$ cat src/rtl/tone_decoder.sv
// tone_decoder: measures the period of an external square wave in clock
// cycles, scans the notes ROM for the lowest entry within TOL clocks of that
// period and commits the note once STABLE_CNT consecutive searches agree.
// Ports:
//   clk_i, rst_n_i  clock, asynchronous active-low reset
//   audio_i         asynchronous square-wave input
//   rom_index_o     notes ROM address (0 outside a search)
//   rom_divider_i   ROM divider for rom_index_o (combinational)
//   period_o        last captured period; period_valid_o pulses on update
//   note_index_o    committed note; note_valid_o level, note_strb_o pulse on change
//   busy_o          high while searching the ROM
module tone_decoder #(
  parameter int unsigned BW         = 16,
  parameter int unsigned IDX_BW     = 6,
  parameter int unsigned NOTES      = 64,
  parameter int unsigned TOL        = 4,
  parameter int unsigned STABLE_CNT = 3
) (
  input  logic              clk_i,
  input  logic              rst_n_i,
  input  logic              audio_i,
  output logic [IDX_BW-1:0] rom_index_o,
  input  logic [BW-1:0]     rom_divider_i,
  output logic [BW-1:0]     period_o,
  output logic              period_valid_o,
  output logic [IDX_BW-1:0] note_index_o,
  output logic              note_valid_o,
  output logic              note_strb_o,
  output logic              busy_o
);

  localparam int unsigned   MW       = 4;
  localparam logic [BW-1:0] CNT_MAX  = '1;
  localparam logic [BW:0]   TOL_EXT  = (BW+1)'(TOL);
  localparam logic [MW-1:0] STABLE   = MW'(STABLE_CNT);
  localparam logic [IDX_BW-1:0] LAST_IDX = IDX_BW'(NOTES - 1);

  typedef enum logic [1:0] {S_IDLE, S_SEARCH, S_RESULT} state_t;

  state_t            state, state_nxt;
  logic              sync1, sync2, prev;
  logic              rise, timeout, armed;
  logic [BW-1:0]     cnt, target;
  logic [IDX_BW-1:0] cand, prev_cand;
  logic              hit, prev_hit, discard;
  logic [MW-1:0]     mcnt, mcnt_upd;
  logic              commit, match, last_idx;
  logic [BW:0]       rom_ext, tgt_ext, diff;

  assign rise    = sync2 & ~prev;
  // A rise in the saturation cycle takes priority over the timeout.
  assign timeout = armed && (cnt == CNT_MAX) && !rise;

  // Synchronizer, edge detect, period counter and capture.
  always_ff @(posedge clk_i or negedge rst_n_i) begin
    if (!rst_n_i) begin
      sync1          <= 1'b0;
      sync2          <= 1'b0;
      prev           <= 1'b0;
      cnt            <= '0;
      armed          <= 1'b0;
      period_o       <= '0;
      period_valid_o <= 1'b0;
    end else begin
      sync1          <= audio_i;
      sync2          <= sync1;
      prev           <= sync2;
      period_valid_o <= 1'b0;
      if (rise) begin
        cnt   <= BW'(1);
        armed <= 1'b1;
        if (armed) begin
          period_o       <= cnt;
          period_valid_o <= 1'b1;
        end
      end else begin
        if (cnt != CNT_MAX) cnt <= cnt + BW'(1);
        if (timeout) armed <= 1'b0;
      end
    end
  end

  // Distance computed one bit wider so the subtraction never wraps.
  always_comb begin
    rom_ext  = {1'b0, rom_divider_i};
    tgt_ext  = {1'b0, target};
    diff     = (rom_ext >= tgt_ext) ? (rom_ext - tgt_ext) : (tgt_ext - rom_ext);
    match    = (rom_divider_i != '0) && (diff <= TOL_EXT);
    last_idx = (rom_index_o == LAST_IDX);
  end

  // Next state plus the stability counter update used in RESULT.
  always_comb begin
    state_nxt = state;
    mcnt_upd  = MW'(1);
    commit    = 1'b0;
    if ({hit, cand} == {prev_hit, prev_cand})
      mcnt_upd = (mcnt >= STABLE) ? STABLE : (mcnt + MW'(1));
    commit = (mcnt_upd == STABLE);
    unique case (state)
      S_IDLE:   if (period_valid_o) state_nxt = S_SEARCH;
      S_SEARCH: if (match || last_idx) state_nxt = S_RESULT;
      S_RESULT: state_nxt = S_IDLE;
      default:  state_nxt = S_IDLE;
    endcase
  end

  always_ff @(posedge clk_i or negedge rst_n_i) begin
    if (!rst_n_i) state <= S_IDLE;
    else          state <= state_nxt;
  end

  // Search datapath, debounce and committed note outputs.
  always_ff @(posedge clk_i or negedge rst_n_i) begin
    if (!rst_n_i) begin
      rom_index_o  <= '0;
      target       <= '0;
      cand         <= '0;
      hit          <= 1'b0;
      prev_cand    <= '0;
      prev_hit     <= 1'b0;
      mcnt         <= '0;
      discard      <= 1'b0;
      note_index_o <= '0;
      note_valid_o <= 1'b0;
      note_strb_o  <= 1'b0;
      busy_o       <= 1'b0;
    end else begin
      note_strb_o <= 1'b0;
      busy_o      <= (state_nxt == S_SEARCH);
      unique case (state)
        S_IDLE: begin
          if (period_valid_o) begin
            target      <= period_o;
            rom_index_o <= '0;
            discard     <= 1'b0;
          end
        end
        S_SEARCH: begin
          // rom_index_o returns to 0 as soon as the scan ends.
          if (match) begin
            cand        <= rom_index_o;
            hit         <= 1'b1;
            rom_index_o <= '0;
          end else if (last_idx) begin
            hit         <= 1'b0;
            rom_index_o <= '0;
          end else begin
            rom_index_o <= rom_index_o + IDX_BW'(1);
          end
        end
        S_RESULT: begin
          if (!discard && !timeout) begin
            prev_hit  <= hit;
            prev_cand <= cand;
            mcnt      <= mcnt_upd;
            if (commit) begin
              if (hit) begin
                note_index_o <= cand;
                note_valid_o <= 1'b1;
                note_strb_o  <= !note_valid_o || (note_index_o != cand);
              end else begin
                note_valid_o <= 1'b0;
              end
            end
          end
        end
        default: ;
      endcase
      // Loss of signal drops the note silently and voids a running search.
      if (timeout) begin
        note_valid_o <= 1'b0;
        note_strb_o  <= 1'b0;
        mcnt         <= '0;
        if (state == S_SEARCH) discard <= 1'b1;
      end
    end
  end

endmodule

$ cat config.mk
export PLATFORM = asap7
export DESIGN_NAME = tone_decoder
export DESIGN_NICKNAME = d
export VERILOG_FILES = /design/src/rtl/tone_decoder.sv
export SDC_FILE = /design/constraint.sdc
export NUM_CORES = 1
export LEC_CHECK = 0
export ABC_AREA = 1
export BUFFER_PORTS_ARGS = -buffer_cell BUFx2_ASAP7_75t_R
export CAP_MARGIN = 20
export CORE_MARGIN = 1
export CORE_UTILIZATION = 60
export CORNER = WC
export CTS_CLUSTER_DIAMETER = 50
export DETAILED_ROUTE_END_ITERATION = 10
export PLACE_DENSITY_LB_ADDON = 0.05
export SYNTH_ARGS = -nofsm -noshare
export SYNTH_HDL_FRONTEND = slang
export SYNTH_SLANG_ARGS = --single-unit
export TNS_END_PERCENT = 20
$ cat constraint.sdc
# times in ps, capacitances in fF
create_clock -name clk_i -period 790 [get_ports clk_i]
set_clock_uncertainty 5 [all_clocks]
set_input_delay 197.5 -clock clk_i [delete_from_list [all_inputs] [get_ports clk_i]]
set_output_delay 197.5 -clock clk_i [all_outputs]
set_load 2 [all_outputs]
Word-level counts from Yosys, hierarchy flattened
Cells that the tools add are included.
- flip-flop bits (word level): 89
- output and inout bits: 32
- logic and storage cells: 103
- add/sub/neg operators: 5
- magnitude comparators: 3
- equality and inequality tests: 10
- mux-type cells: 35
- bitwise gates (word level): 2
- reductions and logical operators: 28
- operators by type and width (cell ; number):
    $sub A16 B16 Y17 ; 2
    $mux W16 ; 2
    $mux W1 ; 20
    $mux W4 ; 5
    $mux W6 ; 3
    $le A17 B3 Y1 const B ; 1
    $mux W17 ; 1
    $add A16 B1 Y16 const B ; 1
    $eq A16 B16 Y1 const B ; 1
    $ge A16 B16 Y1 ; 1
    $ne A16 B16 Y1 const B ; 1
    $reduce_bool A16 Y1 ; 1
    $reduce_and A2 Y1 ; 7
    $reduce_bool A2 Y1 ; 7
    $pmux W6 S2 ; 1
    $eq A7 B7 Y1 ; 1
    $add A6 B1 Y6 const B ; 1
    $eq A6 B6 Y1 const B ; 1
    $ne A6 B6 Y1 ; 1
    $add A4 B1 Y4 const B ; 1
    $eq A2 B1 Y1 const B ; 2
    $eq A4 B2 Y1 const B ; 1
    $ge A4 B2 Y1 const B ; 1
    $logic_and A1 B1 Y1 ; 4
    other kinds (11) ; 16

Depth between registers and ports, before layout
Gate-level depths: netlist of run 1.
- word-level depth: 9
- mapped depth: 18

Least setup slack after synthesis of run 1
No wires, ideal clock.
- path kind: input port to flip-flop
- start: in rom_divider_i[10]
- end: reg cand[0]
- setup time: 36.7 ps
- data arrival time: 714.1 ps
- path slack: 34.2 ps
- cell stages on the path: 15
- buffers on the path: 2
- cell sequence: BUFx6f > XNOR2x2 > NOR2x2 > AND2x4 > NAND2x2 > OAI21x1 > BUFx6f > NOR2x1 > OAI21x1 > NAND2x1 > NAND3x1 > NOR2x1 > NAND2x2 > OAI21x1 > NAND2x2
- cells in the longest elaborated chain, start to end: 5
- elaborated cells between the ends (all ways): 8
- ends and longest elaborated chain (element ; RTL line ; text):
    start, declared ; 23 ; input logic [BW-1:0] rom_divider_i,
    $sub A16 B16 Y17 or $ge A16 B16 Y1 (tied branches) ; 87 ; diff = (rom_ext >= tgt_ext) ? (rom_ext - tgt_ext) : (tgt_ext - rom_ext);
    $mux W17 ; 87 ;
    $le A17 B3 Y1 ; 88 ; match = (rom_divider_i != '0) && (diff <= TOL_EXT);
    $logic_and A1 B1 Y1 (*) ; 88 ;
    $reduce_and A2 Y1 (no line) (*) ; -- ;
    end signal, assigned ; 142 ; cand <= rom_index_o;
    end, declared ; 44 ; logic [IDX_BW-1:0] cand, prev_cand;
Mark *: on every way between the ends. The rest lies on a longest branch, timed or not.
A chain may end at the register's enable or synchronous reset.

Worst setup path in the final report of run 1
- start: reg cnt[1]
- end: reg mcnt[0]
- cells in the longest elaborated chain, start to end: 7
- elaborated cells between the ends (all ways): 9
- ends and longest elaborated chain (element ; RTL line ; text):
    start, declared ; 43 ; logic [BW-1:0] cnt, target;
    start signal, assigned ; 77 ; if (cnt != CNT_MAX) cnt <= cnt + BW'(1);
    $eq A16 B16 Y1 (*) ; 52 ; assign timeout = armed && (cnt == CNT_MAX) && !rise;
    $logic_and A1 B1 Y1 (*) (2 in a row) ; 52 ;
    $logic_not A1 Y1 ; 153 ; if (!discard && !timeout) begin
    $logic_and A1 B1 Y1 ; 153 ;
    $reduce_bool A2 Y1 (no line) ; -- ;
    $reduce_and A2 Y1 (no line) ; -- ;
    end signal, assigned ; 156 ; mcnt <= mcnt_upd;
    end, declared ; 46 ; logic [MW-1:0] mcnt, mcnt_upd;
Marks and branches as above.

==> results of run 1 <==
## critical path: cells and delay by family, from the launching register on
family	cells	cell delay, ps
buf+inv	1	75
flops	1	111
compound gates	1	27
simple gates	13	482
## cells by family after synthesis
group           Yosys count
simple gates            303
xor+xnor                 46
compound gates          233
buf+inv                 148
other cells               1
flops                    86
## cell usage after synthesis
master / instances / area share [%]
NOR2x2: 8 / 1.1
XNOR2x2: 21 / 3.3
NAND3x1: 19 / 3.0
BUFx3: 2 / 0.17
OAI22x1: 7 / 0.99
DFFASRHQNx1: 86 / 32
NAND2x2: 13 / 1.8
TIEHIx1: 1 / 0.043
INVx1: 127 / 5.4
AOI21x1: 67 / 7.6
OA21x2: 15 / 1.5
AND2x2: 21 / 1.8
INVx2: 2 / 0.11
BUFx6f: 5 / 0.71
BUFx2: 12 / 0.85
AOI22x1: 5 / 0.71
OA211x2: 1 / 0.11
AND4x1: 2 / 0.20
AO21x1: 53 / 4.5
OAI21x1: 85 / 9.6
AND3x1: 13 / 1.1
NAND2x1: 86 / 7.3
AND5x1: 1 / 0.11
OR4x1: 5 / 0.50
AND2x4: 1 / 0.14
OR3x1: 4 / 0.34
XOR2x2: 25 / 3.9
NOR2x1: 125 / 11
NOR3x1: 5 / 0.78
## final cells by class
| class | instances | area, sq um |
|---|---|---|
| Tap cell | 96 | 2.799 |
| Clock inverter | 6 | 0.6561 |
| Tie cell | 86 | 3.762 |
| Clock buffer | 10 | 1.094 |
| Timing Repair Buffer | 89 | 6.751 |
| Sequential cell | 86 | 32.60 |
| Multi-Input combinational cell | 582 | 62.81 |
| Fill cell | 968 | 53.22 |
| Inverter | 129 | 5.672 |
## flip-flops by register name (all words and copies together) (netlist names), 2 cells and up
signal        count
cand              6
cnt              16
mcnt              2
note_index_o      6
period_o         16
prev_cand         6
rom_index_o       6
state             2
target           16
## final timing paths
path                              start      endpoint  slack (ps)  depth (start not counted)
worst max register to register   cnt[1]       mcnt[0]          56                         15
max in group asynchronous       rst_n_i  period_o[14]         475                          2
worst min register to register    sync1         sync2          64                          1
min in group asynchronous       rst_n_i  prev_cand[0]         125                          1
worst max-delay path             cnt[1]       mcnt[0]          56                         15
worst min-delay path              sync1         sync2          64                          1
## per-layer routing
layer / wire length (um) / GRT usage (%)
M4: 157 / 2.339
M6: 0 / 0
M5: 55 / 2.885
M3: 970 / 22.00
M7: 0 / 0
M2: 788 / 26.68
## power breakdown
group	switching (mW)	internal, mW	leakage [nW]
clock	0.0390	0.0237	29.8
combinational	0.112	0.0733	1010
sequential	0.0119	0.0806	170
total	0.163	0.178	1210
## through the flow
| stage | setup TNS [ps] | total power, mW |
|---|---|---|
| floorplan | 0 | 0.2478 |
| global placement | 0 | 0.2785 |
| detailed placement | -4.354 | 0.2810 |
| CTS | 0 | 0.3419 |
| global route | 0 | 0.3551 |
| finish | 0 | 0.3421 |
==> results_dict.tcl, run 1 <==
set metrics [dict create \
    status "finished, final reports clean" \
    path_common_cell "NAND2x1" \
    cts_tree "done" \
    cts_setup_buffers 0 \
    synth_compound_area_share_pct 25.04 \
    fin_crit_ps 733.5 \
    drv_cap 0 \
    hold_violations 0 \
    first_iter_violations 106 \
    setup_ws_ps 56.48 \
    gp_congestion 0.5882 \
    hold_class "reg -> reg" \
    cp_max_fo 11 \
    wl_per_cell_um 1.819 \
    avgSynthCellArea_sq_um 0.1260 \
    ant_nets 0 \
    synth-warning-count 1 \
    drc 0 \
    dp_slack_ps -1.546 \
    final_area_sq_um 116.1 \
    syn_inst 817 \
    die_area_sq_um 227.9 \
    syn2layout_area_growth_pct 12.86 \
    postCtsHoldBufs 0 \
    path_clk_slew_ps 45 \
    nets 1002 \
    synthXorXnorAreaFrac_pct 7.169 \
    max_freq_mhz 1363 \
    seq_area_frac_synth_pct 31.68 \
    cts_buffer_depth 2 \
    cts_root_buf "BUFx4" \
    grtUsageTotal_pct 11.03 \
    cp-end-kind "flop" \
    synth-simple-area-share_pct 28.83 \
    power.density_mw_per_mm2 2946 \
    mostFrequentLayoutCell "INVx1" \
    viasPerCell 6.722 \
    post_dp_cell_area_sq_um 114.4 \
    drive_gt1_share_pct 21.46 \
    numClockSinks 86 \
    slew_violations 0 \
    hpwlAfterDp_um 1653 \
    fin_cells 1084 \
    grt_pass1_wl_um 3255 \
    coreArea_sq_um 169.4 \
    drt-total-wl_um 1972 \
    crit_path_top_delay_cell "DFFASRHQNx1" \
    final_cell_mix "INVx1 (127), NOR2x1 (125), NAND2x1 (86), DFFASRHQNx1 (86), TIEHIx1 (86)" \
    crit_chain "NOR2x1 > AND2x2 > NAND2x1 > NOR2x1 > AND3x1 > AND2x2 > AND3x1 > NAND2x1 > NOR2x1 > NAND2x1 > NOR2x2 > NAND2x1 > BUFx2 > NAND2x1 > OAI22x1" \
    required_ps 850 \
    die_w_um 15.10 \
    gr-total-overflow 0 \
    diodes 0 \
    synth_cell_types 29 \
    rsz0062_at_grt "no" \
    cts_buffers 9 \
    synth.cell_area_sq_um 102.9 \
    cp-start-kind "flop" \
    grt_pass1_vias 6843 \
    holdWs_ps 63.82 \
    synth_comb_area_leader "simple AND/OR/NAND/NOR gates" \
    die_h_um 15.10 \
    slowest_delay_ps 111 \
    synth-adder-area-share_pct 0 \
    dp_cells 1068 \
    clk_latency_ps 99 \
    power_leakage_nw 1207 \
    crit_type "reg -> reg" \
    synth-seq-cells 86 \
    worst_ep_arrival_time_ps 794 \
    vias 7287 \
    worstMarginPinSlew_ps 249.1 \
    ir_drop_uv 1007 \
    dr.pass1.iters 3 \
    grt_max_degree 64 \
    postCtsResizedCells 0 \
    fin_crit_sh_pct 92.85 \
    num_io_pins 51 \
    h-tree-depth 3 \
    fin_util_pct 68.58 \
    start_util_pct 60.76 \
    relSlewSlack_pct 22.17 \
    row_count 48 \
    portBuffers 50 \
    finalSetupViolCount 0 \
]
No activity file was read; power rests on OpenSTA's default activity.
==> run 2: changes to the inputs <==
- CTS_BUF_LIST: not set -> BUFx8_ASAP7_75t_R
- CTS_CLUSTER_DIAMETER: 50 -> not set
- CTS_CLUSTER_SIZE: not set -> 25
==> run 2 against run 1 <==
Against the previous run: non-clock buffer count stayed put; cell count unchanged; clock-buffer cell count stayed put; worst hold slack improved by 0.17 ps; first-iteration DRC count rose by 27%; design area up 0.56%; critical endpoint unchanged; largest power group unchanged.
==> results_dict.tcl, run 2 (same netlist as run 1, synthesis figures left out) <==
set metrics [dict create \
    status "finished, final reports clean" \
    crit_path_top_delay_cell "DFFASRHQNx1" \
    setup_tns_ps 0 \
    wl_m2_um 792 \
    fin_crit_ps 733.3 \
    crit_type "reg -> reg" \
    dr.pass1.iters 3 \
    reg2reg_setup_slack_ps 57 \
    slowest_delay_ps 106 \
    drt-total-wl_um 1977 \
    hold_class "reg -> reg" \
    grt_pass1_wl_um 3256 \
    worstSetupEndpoint "mcnt[0]" \
    portBuffers 50 \
    wl_per_cell_um 1.824 \
    postCtsHoldBufs 0 \
    hpwlAfterDp_um 1653 \
    worstReg2RegStart "cnt[1]" \
    gp_congestion 0.5882 \
    r2r-end "mcnt[0]" \
    power_leakage_nw 1221 \
    gr-total-overflow 0 \
    syn2layout_area_growth_pct 13.50 \
    cts_tree "done" \
    clk_latency_ps 80 \
    ir_drop_uv 1117 \
    wl_m3_um 971 \
    h-tree-depth 3 \
    drv_cap 0 \
    final_cell_mix "INVx1 (127), NOR2x1 (125), NAND2x1 (86), DFFASRHQNx1 (86), TIEHIx1 (86)" \
    start_util_pct 60.76 \
    viasPerCell 6.752 \
    cts_root_buf "BUFx8" \
    grtUsageTotal_pct 10.98 \
    hold_violations 0 \
    reg_top3 "cnt: 16 flops, period_o: 16 flops, target: 16 flops" \
    postCtsResizedCells 0 \
    die_h_um 15.10 \
    fin_util_pct 68.97 \
    grt_pass1_vias 6860 \
    diodes 0 \
    fin_crit_sh_pct 92.82 \
    cp-start-kind "flop" \
    fill_cells 959 \
    relSlewSlack_pct 23.08 \
    first_iter_violations 135 \
    cp_max_fo 11 \
    power.density_mw_per_mm2 3059 \
    drive_gt1_share_pct 21.46 \
    slew_violations 0 \
    required_ps 829 \
    rsz0062_at_grt "no" \
    cts_setup_buffers 0 \
    coreArea_sq_um 169.4 \
    ant_nets 0 \
    mostFrequentLayoutCell "INVx1" \
    row_count 48 \
    wl_m4_um 159 \
    finalSetupViolCount 0 \
    cts_buffers 9 \
    post_dp_cell_area_sq_um 114.4 \
    num_io_pins 51 \
    holdWs_ps 63.99 \
    crit_chain "NOR2x1 > AND2x2 > NAND2x1 > NOR2x1 > AND3x1 > AND2x2 > AND3x1 > NAND2x1 > NOR2x1 > NAND2x1 > NOR2x2 > NAND2x1 > BUFx2 > NAND2x1 > OAI22x1" \
    vias 7319 \
    nets 1002 \
    total_power_mw 0.3573 \
    max_freq_mhz 1364 \
    reg2reg_depth 15 \
    worstMarginPinSlew_ps 246.1 \
    die_w_um 15.10 \
    path_common_cell "NAND2x1" \
    grt_max_degree 64 \
    cp-end-kind "flop" \
    cts_buffer_depth 2 \
    startpoint "cnt[1]" \
    die_area_sq_um 227.9 \
    final_area_sq_um 116.8 \
    drc 0 \
    worst_ep_arrival_time_ps 773 \
    path_clk_slew_ps 29 \
    numClockSinks 86 \
]
==> run 2: cell count changes in the layout (fill, tap and decap cells not counted) <==
cell | before | now
BUFx4 | 10 | 1
BUFx8 | 1 | 10
==> run 2: power breakdown <==
group / internal, mW / switching (mW)
Clock: 0.0378 / 0.0396
Combinational: 0.0733 / 0.112
Sequential: 0.0811 / 0.0118
Total: 0.192 / 0.164
==> run 2: final cells by class <==
class                      instances  area, sq um  share of cell area, %
inverter                         129        5.672                  4.856
tap                               96        2.799                  2.397
clock inverter                     6       0.6561                 0.5617
timing repair buffer              89        6.751                  5.780
multi-input combinational        582        62.81                  53.78
sequential                        86        32.60                  27.91
clock buffer                      10        1.750                  1.498
tie                               86        3.762                  3.221
==> run 2: how the worst min path moves through the flow <==
stage / startpoint / endpoint / slack, ps / cells past startpoint
final: sync1 / sync2 / 64 / 1
after floorplan: sync1 / sync2 / 62 / 1
after global placement: sync1 / sync2 / 63 / 1
after global routing: sync1 / sync2 / 67 / 1
after CTS: sync1 / sync2 / 65 / 1
after detailed placement: sync1 / sync2 / 65 / 1
==> run 2: layer usage <==
layer  GRT usage [%]  vias up
M4             2.287       54
M1                 -     2855
M2             26.71     4032
M3             22.02      374
M7                 0        -
M6                 0        2
M5             2.615        2
==> run 2: worst max-delay path, delay by kind of cell, from the launching register on <==
family	cells	cell delay [ps]
flops	1	106
compound gates	1	27
simple gates	13	483
buf+inv	1	75
==> run 2: stage by stage <==
stage	instances	worst slack (ps)
after CTS	1084	55.37
after floorplan	902	34.20
final	1084	56.74
after global placement	1068	11.47
after global routing	1084	24.16
after detailed placement	1068	-1.546
==> run 3: changes to the inputs <==
- CORE_ASPECT_RATIO: not set -> 0.6
==> run 3 against run 2 <==
Against the previous run: clock power down 7.1%; global-route usage up 0.95 points; critical path depth unchanged; flip-flop and latch count unchanged; critical path type unchanged; largest power group unchanged.
==> results_dict.tcl, run 3 (same netlist as run 1, synthesis figures left out) <==
set metrics [dict create \
    status "finished, final reports clean" \
    dp_cells 1065 \
    nets 1021 \
    ant_nets 0 \
    vias 7650 \
    drv_cap 0 \
    die_h_um 12.14 \
    hp-start "sync1" \
    syn2layout_area_growth_pct 14.13 \
    worstReg2RegStart "cnt[0]" \
    grt_pass1_wl_um 3535 \
    holdPathEnd "sync2" \
    reg_top3 "cnt: 16 flops, period_o: 16 flops, target: 16 flops" \
    finalSetupViolCount 0 \
    fill_cells 909 \
    total_power_mw 0.3588 \
    reg2reg_setup_slack_ps 42 \
    max_freq_mhz 1337 \
    cts_buffers 9 \
    ir_drop_uv 1282 \
    h-tree-depth 3 \
    hold_class "reg -> reg" \
    portBuffers 50 \
    postCtsHoldBufs 0 \
    setup_tns_ps 0 \
    first_iter_violations 152 \
    power.density_mw_per_mm2 3056 \
    mostFrequentLayoutCell "INVx1" \
    worstMarginPinSlew_ps 283.5 \
    path_clk_slew_ps 27 \
    grt_pass1_vias 6834 \
    drt-total-wl_um 2199 \
    fin_crit_ps 747.8 \
    worst_ep_arrival_time_ps 811 \
    required_ps 853 \
    die_area_sq_um 229.6 \
    clk_latency_ps 79 \
    hold_violations 0 \
    r2r-end "prev_hit" \
    cts_tree "done" \
    slew_violations 0 \
    fin_cells 1081 \
    dr.pass1.iters 3 \
    coreArea_sq_um 168.3 \
    viasPerCell 7.077 \
    drc 0 \
    cts_setup_buffers 0 \
    postCtsResizedCells 0 \
    gr-total-overflow 0 \
    numClockSinks 86 \
    grt_max_degree 68 \
    row_count 37 \
    relSlewSlack_pct 11.41 \
    power_leakage_nw 1246 \
    cp-start-kind "flop" \
    cts_buffer_depth 2 \
    crit_type "reg -> reg" \
    wl_per_cell_um 2.034 \
    cp-end-kind "flop" \
    rsz0062_at_grt "no" \
    cp_max_fo 9 \
    gp_congestion 0.6673 \
    grtUsageTotal_pct 11.94 \
    num_io_pins 51 \
    post_dp_cell_area_sq_um 115.2 \
    cts_root_buf "BUFx8" \
    reg2reg_depth 15 \
    fin_crit_sh_pct 94.66 \
    die_w_um 18.91 \
    hpwlAfterDp_um 1843 \
    final_area_sq_um 117.4 \
    final_cell_mix "INVx1 (128), NOR2x1 (125), BUFx2 (100)" \
    hold-path-cell-count 1 \
    diodes 0 \
    drive_gt1_share_pct 22.84 \
    start_util_pct 61.14 \
]
==> run 3: cell count changes in the layout (fill, tap and decap cells not counted) <==
cell / before / now
BUFx2: 84 / 100
INVx6: 3 / 0
BUFx3: 1 / 3
BUFx6f: 3 / 4
INVx1: 127 / 128
INVx2: 2 / 3
INVx4: 1 / 2
INVx5: 0 / 1
INVx8: 1 / 0
==> run 3: critical path, cell delays in order (launching register included) <==
cell	delay, ps
DFFASRHQNx1	109
NOR2x1	38
AND2x2	41
NAND2x1	25
NOR2x1	33
AND3x1	38
AND2x2	37
AND3x1	38
NAND2x1	41
NOR2x1	39
NAND2x1	54
NOR2x2	36
NAND2x1	53
BUFx2	76
AND3x1	54
NOR2x1	18
==> run 3: how the worst max path moves through the flow <==
stage                      end              start  slack (ps)
6_report              prev_hit             cnt[0]          42
3_5_place_dp           cand[2]  rom_divider_i[12]        -0.8
3_3_place_gp           cand[0]   rom_divider_i[5]          10
5_1_grt        note_index_o[1]             cnt[0]          16
4_1_cts               prev_hit             cnt[0]          44
2_1_floorplan          cand[0]  rom_divider_i[10]          34
==> run 3: power by group <==
group          internal (mW)  switching, mW
logic                 0.0759          0.116
registers             0.0812         0.0122
clock network         0.0361         0.0358
==> run 3: cell type report <==
| cell class | count | area, sq um | area share [%] |
|---|---|---|---|
| clock inverters | 6 | 0.4520 | 0.3849 |
| well taps | 74 | 2.158 | 1.837 |
| repair buffers | 108 | 8.238 | 7.014 |
| flip-flops and latches | 86 | 32.60 | 27.76 |
| multi-input cells | 582 | 62.81 | 53.48 |
| tie cells | 86 | 3.762 | 3.203 |
| clock buffers | 10 | 1.750 | 1.490 |
| inverters | 129 | 5.672 | 4.829 |
==> run 3: through the flow <==
| step | hold slack, ps | util (%) | worst slack [ps] |
|---|---|---|---|
| 2_1_floorplan | 62.23 | - | 34.20 |
| 3_3_place_gp | 62.56 | 68.47 | 10.19 |
| 3_5_place_dp | 63.73 | 68.47 | -0.8238 |
| 4_1_cts | 63.67 | 69.78 | 44.22 |
| 5_1_grt | 67.94 | 69.78 | 15.66 |
| 6_report | 63.74 | 69.78 | 42.16 |
==> run 3: layer usage <==
layer  vias up  global-route usage [%]  wire length, um
M1        2893                       -                -
M2        4168                   33.53              913
M3         553                   20.65              949
M4          36                   3.342              314
M5           0                   1.214               22
M6           0                       0                0
M7           -                       0                0
